**src/rtl/coil_step_tracker_if.sv**
```systemverilog
// Bundle between a stepper coil driver tap and the coil_step_tracker.
// The master side owns the coil pattern and the zero/clear requests; the tracker reports position and status.
interface coil_step_tracker_if #(
   parameter int POS_W = 24
);
   logic [3:0]              coil;
   logic                    zero;
   logic                    clr_fault;
   logic signed [POS_W-1:0] position;
   logic                    step_pulse;
   logic                    step_dir;
   logic                    energized;
   logic                    at_min;
   logic                    at_max;
   logic                    fault;

   modport master (
      output coil, zero, clr_fault,
      input  position, step_pulse, step_dir, energized, at_min, at_max, fault
   );

   modport slave (
      input  coil, zero, clr_fault,
      output position, step_pulse, step_dir, energized, at_min, at_max, fault
   );
endinterface

```
**src/rtl/coil_step_tracker.sv**
```systemverilog
// Per-axis step tracker: synchronises and debounces the driver coil pattern,
// decodes phase transitions into signed steps, and keeps a saturating position.
module coil_step_tracker #(
   parameter int                      POS_W         = 24,
   parameter int                      STABLE_CYCLES = 4,
   parameter logic signed [POS_W-1:0] POS_MIN       = POS_W'(-8000),
   parameter logic signed [POS_W-1:0] POS_MAX       = POS_W'(8000)
) (
   input logic           PCLK,
   input logic           PRESERN,
   coil_step_tracker_if.slave bus
);

   typedef enum logic [2:0] {
      S_IDLE = 3'd0,
      S_PH1  = 3'd1,
      S_PH2  = 3'd2,
      S_PH3  = 3'd3,
      S_PH4  = 3'd4,
      S_BAD  = 3'd5
   } state_t;

   localparam logic [3:0]              SC         = 4'(STABLE_CYCLES);
   localparam logic signed [POS_W-1:0] POS_ZERO   = '0;
   localparam logic signed [POS_W-1:0] POS_ONE    = POS_W'(1);
   localparam logic signed [POS_W-1:0] POS_TOP    = {1'b0, {(POS_W-1){1'b1}}};
   localparam logic signed [POS_W-1:0] POS_BOT    = {1'b1, {(POS_W-1){1'b0}}};
   localparam logic                    RST_AT_MIN = (POS_ZERO <= POS_MIN);
   localparam logic                    RST_AT_MAX = (POS_ZERO >= POS_MAX);

   function automatic state_t decode(input logic [3:0] code);
      case (code)
         4'b0000: decode = S_IDLE;
         4'b1001: decode = S_PH1;
         4'b0101: decode = S_PH2;
         4'b0110: decode = S_PH3;
         4'b1010: decode = S_PH4;
         default: decode = S_BAD;
      endcase
   endfunction

   function automatic logic is_phase(input state_t s);
      is_phase = (s == S_PH1) || (s == S_PH2) || (s == S_PH3) || (s == S_PH4);
   endfunction

   function automatic logic [1:0] phase_idx(input state_t s);
      case (s)
         S_PH2:   phase_idx = 2'd1;
         S_PH3:   phase_idx = 2'd2;
         S_PH4:   phase_idx = 2'd3;
         default: phase_idx = 2'd0;
      endcase
   endfunction

   logic [3:0]              s1, s2, cand, acc_code, cnt;
   logic [3:0]              cand_next, cnt_next;
   logic                    load, accept;
   state_t                  state, state_next, new_state;
   logic [1:0]              diff;
   logic                    step_up, step_dn, fault_evt, energized;
   logic signed [POS_W-1:0] position, pos_next;
   logic                    step_pulse, step_dir, fault, at_min, at_max;

   // NOTE: clocked state uses non-blocking assignments so every flop samples
   // pre-edge values; blocking here would let s2 see this cycle's s1.
   always_ff @(posedge PCLK or negedge PRESERN) begin
      if (!PRESERN) begin
         s1       <= 4'b0000;
         s2       <= 4'b0000;
         cand     <= 4'b0000;
         cnt      <= 4'd0;
         acc_code <= 4'b0000;
      end else begin
         s1   <= bus.coil;
         s2   <= s1;
         cand <= cand_next;
         cnt  <= cnt_next;
         if (accept) acc_code <= cand_next;
      end
   end

   // NOTE: every always_comb output gets a value on every path (defaults
   // first), otherwise synthesis infers a latch to hold the old value.
   always_comb begin
      load      = (s2 != cand);
      cand_next = load ? s2 : cand;
      if (load)            cnt_next = 4'd1;
      else if (cnt == SC)  cnt_next = cnt;
      else                 cnt_next = cnt + 4'd1;
      // Accept only on the edge where the count first reaches the threshold.
      accept = (cnt_next == SC) && (load || (cnt != SC)) && (cand_next != acc_code);
   end

   assign new_state = decode(cand_next);

   always_ff @(posedge PCLK or negedge PRESERN) begin
      if (!PRESERN) state <= S_IDLE;
      else          state <= state_next;
   end

   always_comb begin
      state_next = state;
      if (accept) state_next = new_state;
   end

   always_comb begin
      step_up   = 1'b0;
      step_dn   = 1'b0;
      fault_evt = 1'b0;
      diff      = 2'd0;
      energized = is_phase(state);
      if (accept) begin
         if (new_state == S_BAD) begin
            fault_evt = 1'b1;
         end else if (is_phase(state) && is_phase(new_state)) begin
            diff = phase_idx(new_state) - phase_idx(state);
            case (diff)
               2'd1:    step_up   = 1'b1;
               2'd3:    step_dn   = 1'b1;
               2'd2:    fault_evt = 1'b1;
               default: ;
            endcase
         end
      end
   end

   // Zero overrides any step; steps hold at the numeric bounds instead of wrapping.
   always_comb begin
      pos_next = position;
      if (bus.zero)                         pos_next = POS_ZERO;
      else if (step_up && position != POS_TOP) pos_next = position + POS_ONE;
      else if (step_dn && position != POS_BOT) pos_next = position - POS_ONE;
   end

   always_ff @(posedge PCLK or negedge PRESERN) begin
      if (!PRESERN) begin
         position   <= POS_ZERO;
         step_pulse <= 1'b0;
         step_dir   <= 1'b0;
         fault      <= 1'b0;
         at_min     <= RST_AT_MIN;
         at_max     <= RST_AT_MAX;
      end else begin
         position   <= pos_next;
         step_pulse <= step_up | step_dn;
         if (step_up | step_dn) step_dir <= step_up;
         fault      <= fault_evt | (fault & ~bus.clr_fault);
         at_min     <= (pos_next <= POS_MIN);
         at_max     <= (pos_next >= POS_MAX);
      end
   end

   assign bus.position   = position;
   assign bus.step_pulse = step_pulse;
   assign bus.step_dir   = step_dir;
   assign bus.energized  = energized;
   assign bus.at_min     = at_min;
   assign bus.at_max     = at_max;
   assign bus.fault      = fault;

endmodule

```
**src/flat_wrapper.sv**
```systemverilog
// flat-port wrapper written by rule: the top's interface ports become plain ports
module coil_step_tracker_flat 
#(
   parameter int                      POS_W         = 24,
   parameter int                      STABLE_CYCLES = 4,
   parameter logic signed [POS_W-1:0] POS_MIN       = POS_W'(-8000),
   parameter logic signed [POS_W-1:0] POS_MAX       = POS_W'(8000)
)
  (PCLK, PRESERN, bus_coil, bus_zero, bus_clr_fault, bus_position, bus_step_pulse, bus_step_dir, bus_energized, bus_at_min, bus_at_max, bus_fault);
  coil_step_tracker_if #(.POS_W(POS_W)) bus_i ();
  input logic PCLK;
  input logic PRESERN;
  input wire logic [$bits(bus_i.coil)-1:0] bus_coil;
  input wire logic [$bits(bus_i.zero)-1:0] bus_zero;
  input wire logic [$bits(bus_i.clr_fault)-1:0] bus_clr_fault;
  output wire logic [$bits(bus_i.position)-1:0] bus_position;
  output wire logic [$bits(bus_i.step_pulse)-1:0] bus_step_pulse;
  output wire logic [$bits(bus_i.step_dir)-1:0] bus_step_dir;
  output wire logic [$bits(bus_i.energized)-1:0] bus_energized;
  output wire logic [$bits(bus_i.at_min)-1:0] bus_at_min;
  output wire logic [$bits(bus_i.at_max)-1:0] bus_at_max;
  output wire logic [$bits(bus_i.fault)-1:0] bus_fault;
  assign bus_i.coil = bus_coil;
  assign bus_i.zero = bus_zero;
  assign bus_i.clr_fault = bus_clr_fault;
  assign bus_position = bus_i.position;
  assign bus_step_pulse = bus_i.step_pulse;
  assign bus_step_dir = bus_i.step_dir;
  assign bus_energized = bus_i.energized;
  assign bus_at_min = bus_i.at_min;
  assign bus_at_max = bus_i.at_max;
  assign bus_fault = bus_i.fault;
  coil_step_tracker #(.POS_W(POS_W), .STABLE_CYCLES(STABLE_CYCLES), .POS_MIN(POS_MIN), .POS_MAX(POS_MAX)) u_core (.PCLK(PCLK), .PRESERN(PRESERN), .bus(bus_i));
endmodule
```
**config.mk**
```make
export PLATFORM = asap7
export DESIGN_NAME = coil_step_tracker_flat
export DESIGN_NICKNAME = d
export VERILOG_FILES = /design/src/rtl/coil_step_tracker_if.sv /design/src/rtl/coil_step_tracker.sv /design/src/flat_wrapper.sv
export SDC_FILE = /design/constraint.sdc
export NUM_CORES = 1
export LEC_CHECK = 0
export BUFFER_PORTS_ARGS = -buffer_cell BUFx4_ASAP7_75t_R
export CORE_AREA = 1 1 10.5 15.4
export CORNER = WC
export DETAILED_ROUTE_END_ITERATION = 6
export DIE_AREA = 0 0 11.5 16.4
export MAX_ROUTING_LAYER = M5
export PLACE_DENSITY_LB_ADDON = 0.15
export SYNTH_ARGS = -nofsm -noshare
export SYNTH_HDL_FRONTEND = slang
export SYNTH_SLANG_ARGS = --single-unit
export TNS_END_PERCENT = 100
```
**constraint.sdc**
```tcl
# times in ps, capacitances in fF
create_clock -name PCLK -period 1239 [get_ports PCLK]
set_clock_uncertainty 15 [all_clocks]
set_input_delay 371.7 -clock PCLK [delete_from_list [all_inputs] [get_ports PCLK]]
set_output_delay 371.7 -clock PCLK [all_outputs]
set_load 1 [all_outputs]
```
==> results of run 1 <==
[power by group]
| part | internal (mW) | switching [mW] |
|---|---|---|
| clock network | 0.00879 | 0.0119 |
| logic | 0.00789 | 0.00684 |
| registers | 0.0263 | 0.00255 |
[sequential cells by signal, indices dropped and copies added (netlist names), 3 cells and up]
name                 flops
u_core.bus.position     24
u_core.acc_code          4
u_core.cand              4
u_core.cnt               4
u_core.s1                4
u_core.s2                4
u_core.state             3
[routing by layer]
| metal | track usage | part of all wire | vias to the layer above |
|---|---|---|---|
| M2 | 0.120 | 0.31 | 2045 |
| M5 | 0.0205 | 0.029 | 0 |
| M4 | 0.0139 | 0.044 | 26 |
| M7 | - | 0 | - |
| M1 | - | - | 1401 |
| M3 | 0.186 | 0.61 | 132 |
| M6 | - | 0 | 0 |
[layout make-up]
cell class                 instances  area, um^2
fill                             751        74.2
multi-input combinational        251        28.7
sequential                        52        19.7
timing repair buffer              37        3.78
tap                              106        3.09
inverter                          58        2.58
tie                               52        2.27
clock buffer                       7       0.758
clock inverter                     1      0.0875
[through the flow]
step                      std cells  total power [mW]
after CTS                       564            0.0659
after global placement          556            0.0451
after detailed placement        556            0.0452
final                           564            0.0650
after floorplan                 429            0.0420
after global routing            564            0.0677
[worst max-delay path by stage]
| stage | end | slack (ps) | cells past startpoint |
|---|---|---|---|
| global route | u_core.bus.at_max$_DFF_PN0_ | 330 | 12 |
| finish | u_core.bus.at_min$_DFF_PN0_ | 357 | 11 |
| CTS | u_core.bus.at_max$_DFF_PN0_ | 357 | 12 |
| floorplan | u_core.bus.at_min$_DFF_PN0_ | 471 | 13 |
| global placement | u_core.bus.at_min$_DFF_PN0_ | 374 | 11 |
| detailed placement | u_core.bus.at_max$_DFF_PN0_ | 362 | 12 |
[kinds of logic after synthesis]
family	share of synthesized area
simple gates	0.259
buf+inv	0.0766
compound gates	0.153
flops	0.375
xor+xnor	0.135
other cells	0.000833
[cell usage in the layout (no fill, tap or decap), types with 7 or more instances in the layout]
master / n
TIEHIx1: 52
NOR2x1: 20
AND2x2: 23
AND4x1: 11
BUFx4: 42
XOR2x2: 13
OR5x1: 7
AO32x1: 9
OA21x2: 9
OR3x1: 8
XNOR2x2: 28
AO21x1: 17
AND3x1: 19
OR2x2: 8
NAND2x1: 19
OR4x1: 13
AND5x1: 9
INVx1: 55
DFFASRHQNx1: 52
[worst reg2reg max path, stage by stage (launching register included)]
cell and delay (ps):
DFFASRHQNx1 166, XOR2x2 64, OR4x1 67, OR5x1 136, INVx2 49, AND2x2 60, AND3x1 59, AO32x1 45
XNOR2x2 59, OR4x1 59, OR4x1 62, OA31x2 39
==> metrics.md, run 1 <==
| Metric | Value |
|---|---|
| Nets@finish | 465 |
| Core Region | ~140 um^2 |
| I/O Buffers | 37 |
| Global-route wire length before repair | 1.70 mm |
| Via count | 3604 |
| Max-slew violation count | 0 |
| Final setup vio count | 0 |
| Placed inst area | 60.2 um^2 |
| Pin count of the biggest net entering global routing | between 50 and 60 |
| Clock Path Buffers | 2 |
| Worst R2R End | u_core.bus.at_min$_DFF_PN0_ |
| Static leakage power | 729 nW |
| Yosys top cell by area | DFFASRHQNx1 |
| HPWL after DPL | 878 um |
| Routability Congestion | around 0.63 |
| Synth-to-Final Area Change | 16.2% |
| Top area cells in the synthesized netlist | DFFASRHQNx1 (38%), XNOR2x2 (8.6%), INVx1 (4.6%) |
| Post-Syn Instances | 378 |
| Endpoint, Worst Hold | u_core.s2[2]$_DFF_PN0_ |
| CTS resizes | 0 |
| Setup bufs post-CTS | 0 |
| Fin util | 0.451 |
| Req. time, crit path | 1307 ps |
| CP max stage delay | 166 ps |
| Vias per cell | 6.39 |
| I/O pin cnt | 38 |
| Final WL | 1.09 mm |
| R2R Path Start | u_core.s2[0]$_DFF_PN0_ |
| Share of layout cells above drive strength 1 | 0.317 |
| Critical path, cell by cell | XOR2x2 -> OR4x1 -> OR5x1 -> INVx2 -> AND2x2 -> AND3x1 -> AO32x1 -> XNOR2x2 -> OR4x1 -> OR4x1 -> OA31x2 |
| Cell Rows | 53 |
| FF-to-FF setup slack | about 360 ps |
| DR pass1 iterations | 3 |
| Worst Setup Start Kind | register |
| Sink Count | 52 |
| Final Hold Viols | 0 |
| Max frequency | 1130 MHz |
| Most instantiated cells after synthesis | INVx1 (55), DFFASRHQNx1 (52), XNOR2x2 (28) |
| CP top delay family | simple AND/OR/NAND/NOR gates |
| Worst hold slack | 53.1 ps |
| Crit path from | u_core.s2[0]$_DFF_PN0_ |
| Remaining Overflow, GRT | 0 |
| Post-route ant nets | 0 |
| M2 wire length | 339 um |
| Relative slew slack | 0.408 |
| Data arrival, critical path | about 950 ps |
| Avg Inst Size Synth | 0.139 um^2 |
| Crit. End Element | register |
| CTS buffer count | 5 |
| Worst slack, placed | about 360 ps |
| M3 WL | roughly 670 um |
| Number of global-route vias before repair | 3467 |
| Post-Layout Inst Area | 61.0 um^2 |
| Routed len/inst | 1.94 um |
| Minimum clock period | 882 ps |
| CTS tree | done |
| Maximum capacitance violations | 0 |
| Worst slew pin tran | around 190 ps |
| Die Y | 16.4 um |
| H-tree lvl count | 2 |
| Post-synthesis cell area | 52.5 um^2 |
| DRT iter0 DRCs | 47 |
| M4 WL | 48 um |
| Total negative slack | 0 ps |
| Die width | 11.5 um |
| Crit-path max FO | 13 |
| Part of the cycle the worst path needs | 0.712 |
| Initial Utilization | 0.388 |
| GRT Total Usage | 0.0930 |
| Hold_sp | u_core.s1[2]$_DFF_PN0_ |
| WP buf/inv | 1 |
| Synth cell types | 38 |
| Critical Path Most Common Cell | OR4x1 |
| Worst Path Class, Setup | reg -> reg |
| Slack of the critical path | 357 ps |
| Die area | 189 um^2 |
| RSZ-0062 raised after global routing | false |
| Clock-pin slew on the worst setup and hold paths | around 40 ps |
| Yosys warning count | 1 |
| Status | finished clean |
| Top FF cell, synth | DFFASRHQNx1 |
| Flops & latches, synth | 52 |
| Worst r2r path cells | 11 |
| WHS Path Cells | 1 |
| Post-CTS Hold Fix Bufs | 0 |
| Root buffer cell | BUFx4 |
| Peak supply drop | 0.554 mV |
| Sequential share of the synthesized area | 0.375 |
| Ant. Diodes | 0 |
| Critical Path Slowest Stage Cell | DFFASRHQNx1 |
| HP Class | reg -> reg |
| Synth top area share | 0.375 |
| Number of remaining DRC errors | 0 |
| Count leader, synth | INVx1 |
| Worst-Skew Late Latency | 86 ps |
| Power Density | 1070 nW/um^2 |
| Ys async rst share | 1.00 |
Note: power is estimated with default switching activity, not from simulation.
==> run 2, diff against run 1 <==
Settings changed: ABC_AREA set to 1, CORE_AREA 1 1 10.5 15.4 to 1 1 11.9 17.5, DIE_AREA 0 0 11.5 16.4 to 0 0 12.9 18.5.
Clock period 1239 ps to 710 ps, I/O delays scaled along.
==> metrics.md, run 2 <==
| Metric | Value |
|---|---|
| Die area | 239 um^2 (+27%) |
| WHS Path Cells | 1 (unchanged) |
| Clock-pin slew on the worst setup and hold paths | 47 ps (+6 ps) |
| Ant. Diodes | 0 (unchanged) |
| Core Region | 176 um^2 (+30%) |
| Critical path, cell by cell | BUFx6f -> INVx3 -> NOR2x2 -> OAI21x1 -> NAND2x1 -> AOI21x1 -> NOR2x2 -> NAND2x2 -> NOR2x2 -> BUFx2 -> AOI21x1 -> AOI21x1 -> NAND2x1 -> NOR2x1 -> NAND3x1 -> NOR2x1 -> AOI21x1 |
| Count leader, synth | NAND2x1 |
| M2 wire length | 507 um (+50%) |
| Cell Rows | 60 (+13%) |
| Final setup vio count | 0 (unchanged) |
| Synth cell types | 34 (-11%) |
| Maximum capacitance violations | 0 (unchanged) |
| Most instantiated cells after synthesis | NAND2x1 (72), NOR2x1 (67), INVx1 (66) |
| CTS tree | done |
| Flops & latches, synth | 52 (unchanged) |
| H-tree lvl count | 2 (unchanged) |
| Die width | 12.9 um (+12%) |
| Relative slew slack | 0.368 (-0.0393) |
| FF-to-FF setup slack | 28 ps (-329 ps) |
| Final WL | 1.55 mm (+42%) |
| DRT iter0 DRCs | 75 (+60%) |
| Status | finished clean |
| Internal power | 58.3 uW (+35%) |
| CTS buffer count | 5 (unchanged) |
| Worst Path Class, Setup | reg -> reg |
| Global-route wire length before repair | 2.41 mm (+41%) |
| Total Power | 93.9 uW (+44%) |
| Critical Path Most Common Cell | AOI21x1 |
| Sw Ratio | 0.368 (+0.0407) |
| Top FF cell, synth | DFFASRHQNx1 |
| Avg Inst Size Synth | 0.127 um^2 (-8.9%) |
| Pin count of the biggest net entering global routing | 53 (unchanged) |
| Worst R2R End | u_core.bus.at_min$_DFF_PN0_ |
| Yosys warning count | 1 (unchanged) |
| Hold_sp | u_core.s1[2]$_DFF_PN0_ |
| Final Hold Viols | 0 (unchanged) |
| Critical Path Slowest Stage Cell | DFFASRHQNx1 |
| R2R Path Start | u_core.s2[3]$_DFF_PN0_ |
| DR pass1 iterations | 4 (+1) |
| CP max stage delay | 100 ps (-66 ps) |
| Sequential share of the synthesized area | 0.282 (-0.0937) |
| Data arrival, critical path | 729 ps (-221 ps) |
| Sink Count | 52 (unchanged) |
| Most common cell after layout, fill and taps aside | NAND2x1 |
| Root buffer cell | BUFx4 |
| Number of remaining DRC errors | 0 (unchanged) |
| Top area cells in the synthesized netlist | DFFASRHQNx1 (28%), NAND2x1 (9.0%), NOR2x1 (8.4%) |
| Placed inst area | 80.4 um^2 (+34%) |
| Max frequency | 1470 MHz (+29%) |
| Power Density | 1140 nW/um^2 (+6.7%) |
| Worst hold slack | 52.4 ps (-0.752 ps) |
| Most frequent cells in the layout | NAND2x1 (70), NOR2x1 (66), INVx1 (65) |
| Post-synthesis cell area | 70.0 um^2 (+33%) |
| Crit-path max FO | 6 (-7) |
| I/O pin cnt | 38 (unchanged) |
| Remaining Overflow, GRT | 0 (unchanged) |
| I/O Buffers | 37 (unchanged) |
| Max reg flops | 24 (unchanged) |
| Yosys top cell by area | DFFASRHQNx1 |
| Flop pwr share | 0.450 (+0.004) |
| Part of the cycle the worst path needs | 0.961 (+0.249) |
| Post-CTS Hold Fix Bufs | 0 (unchanged) |
| Worst slew pin tran | 202 ps (+12.6 ps) |
| Total negative slack | 0 ps (unchanged) |
| Share of layout cells above drive strength 1 | 0.297 (-0.0200) |
| Routed len/inst | 1.93 um (-0.19%) |
| Ys async rst share | 1.00 (unchanged) |
| Fin util | 0.470 (+0.0188) |
| Psw | 34.6 uW (+62%) |
| Post-Layout Inst Area | 82.6 um^2 (+35%) |
| Clock Path Buffers | 2 (unchanged) |
| Endpoint, Worst Hold | u_core.s2[2]$_DFF_PN0_ |
| Nets@finish | 688 (+48%) |
| Routability Congestion | 0.607 (-3.6%) |
| Die Y | 18.5 um (+13%) |
| Clock share of power | 0.388 (+0.070) |
| Minimum clock period | 682 ps (-200 ps) |
| M4 WL | 62 um (+29%) |
| Worst-Skew Late Latency | 88 ps (+2 ps) |
| Crit. End Element | register |
| Top reg by flops | u_core.bus.position |
| Synth top area share | 0.282 (-0.0937) |
| Max-slew violation count | 0 (unchanged) |
| Static leakage power | 1100 nW (+51%) |
| Via count | 4863 (+35%) |
| Req. time, crit path | 757 ps (-550 ps) |
| Vias per cell | 6.07 (-5.0%) |
| Post-route ant nets | 0 (unchanged) |
| Worst Setup Start Kind | register |
| Initial Utilization | 0.398 (+0.00959) |
| Worst r2r path cells | 17 (+6) |
| Peak supply drop | 0.753 mV (+36%) |
| HP Class | reg -> reg |
| M3 WL | 936 um (+39%) |
| Post-Syn Instances | 553 (+46%) |
| Number of global-route vias before repair | 4756 (+37%) |
| HPWL after DPL | 1.28 mm (+45%) |
| Logic pwr share | 0.162 (-0.074) |
| Synth-to-Final Area Change | 18.1% |
| GRT Total Usage | 0.105 (+0.0115) |
==> run 2: worst max-delay path by stage <==
stage | from | endpoint | cells after the start
finish | u_core.s2[3]$_DFF_PN0_ | u_core.bus.at_min$_DFF_PN0_ | 17
CTS | u_core.s2[0]$_DFF_PN0_ | u_core.bus.at_max$_DFF_PN0_ | 17
floorplan | u_core.state[0]$_DFFE_PN0P_ | u_core.bus.at_max$_DFF_PN0_ | 15
global placement | u_core.s2[1]$_DFF_PN0_ | u_core.bus.at_max$_DFF_PN0_ | 17
global route | u_core.s2[2]$_DFF_PN0_ | u_core.bus.at_max$_DFF_PN0_ | 17
detailed placement | u_core.s2[1]$_DFF_PN0_ | u_core.bus.at_max$_DFF_PN0_ | 17
==> run 2: timing repair <==
action	CTS	global route
pin swaps	1	7
gates resized for setup	1	12
setup buffers	1	10
hold endpoints to repair	0	0
endpoints found under the setup margin	2	2
cloned	0	1
==> run 2: power groups by stage <==
stage	sequential [mW]	clock [mW]	combinational [mW]
6_report	0.0422	0.0364	0.0152
5_1_grt	0.0423	0.0390	0.0161
4_1_cts	0.0422	0.0372	0.0151
3_5_place_dp	0.0437	0	0.0149
3_3_place_gp	0.0436	0	0.0149
2_1_floorplan	0.0436	0	0.0119
==> run 2: layout make-up <==
cell class                      instances  area (um^2)
Fill cell                             973         93.2
Multi-Input combinational cell        392         43.8
Sequential cell                        52         19.7
Timing Repair Buffer                   96         8.68
Inverter                               81         3.92
Tap cell                              120         3.50
Tie cell                               52         2.27
Clock buffer                            5        0.510
Clock inverter                          3        0.277
==> run 2: per-layer routing <==
layer,global-route usage,vias to the layer above,part of all wire
M5,0.0199,0,0.027
M1,-,1938,-
M3,0.199,175,0.60
M7,-,-,0
M6,-,0,0
M2,0.150,2716,0.33
M4,0.0131,34,0.040
==> run 2: cells by family (layout without fill, tap and decap cells) <==
| family | Yosys count | count (layout) | synth area share |
|---|---|---|---|
| simple gates | 242 | 242 | 0.357 |
| compound gates | 114 | 114 | 0.183 |
| buf+inv | 108 | 185 | 0.0946 |
| flops | 52 | 52 | 0.282 |
| xor+xnor | 36 | 36 | 0.0834 |
| other cells | 1 | 52 | 0.000625 |
==> run 2: per-stage QoR <==
stage / instances / worst slack (ps)
final: 801 / 28.0
after detailed placement: 781 / -2.69
after global placement: 781 / 4.07
after floorplan: 604 / 30.4
after CTS: 790 / 3.70
after global routing: 801 / -1.56
==> run 2: critical path, delay by kind of cell, from the launching register on <==
| kind | cells | cell delay [ps] |
|---|---|---|
| and+or+nand+nor | 9 | 264 |
| AOI/OAI and AO/OA | 5 | 168 |
| buffers and inverters | 3 | 104 |
| DFF | 1 | 100 |
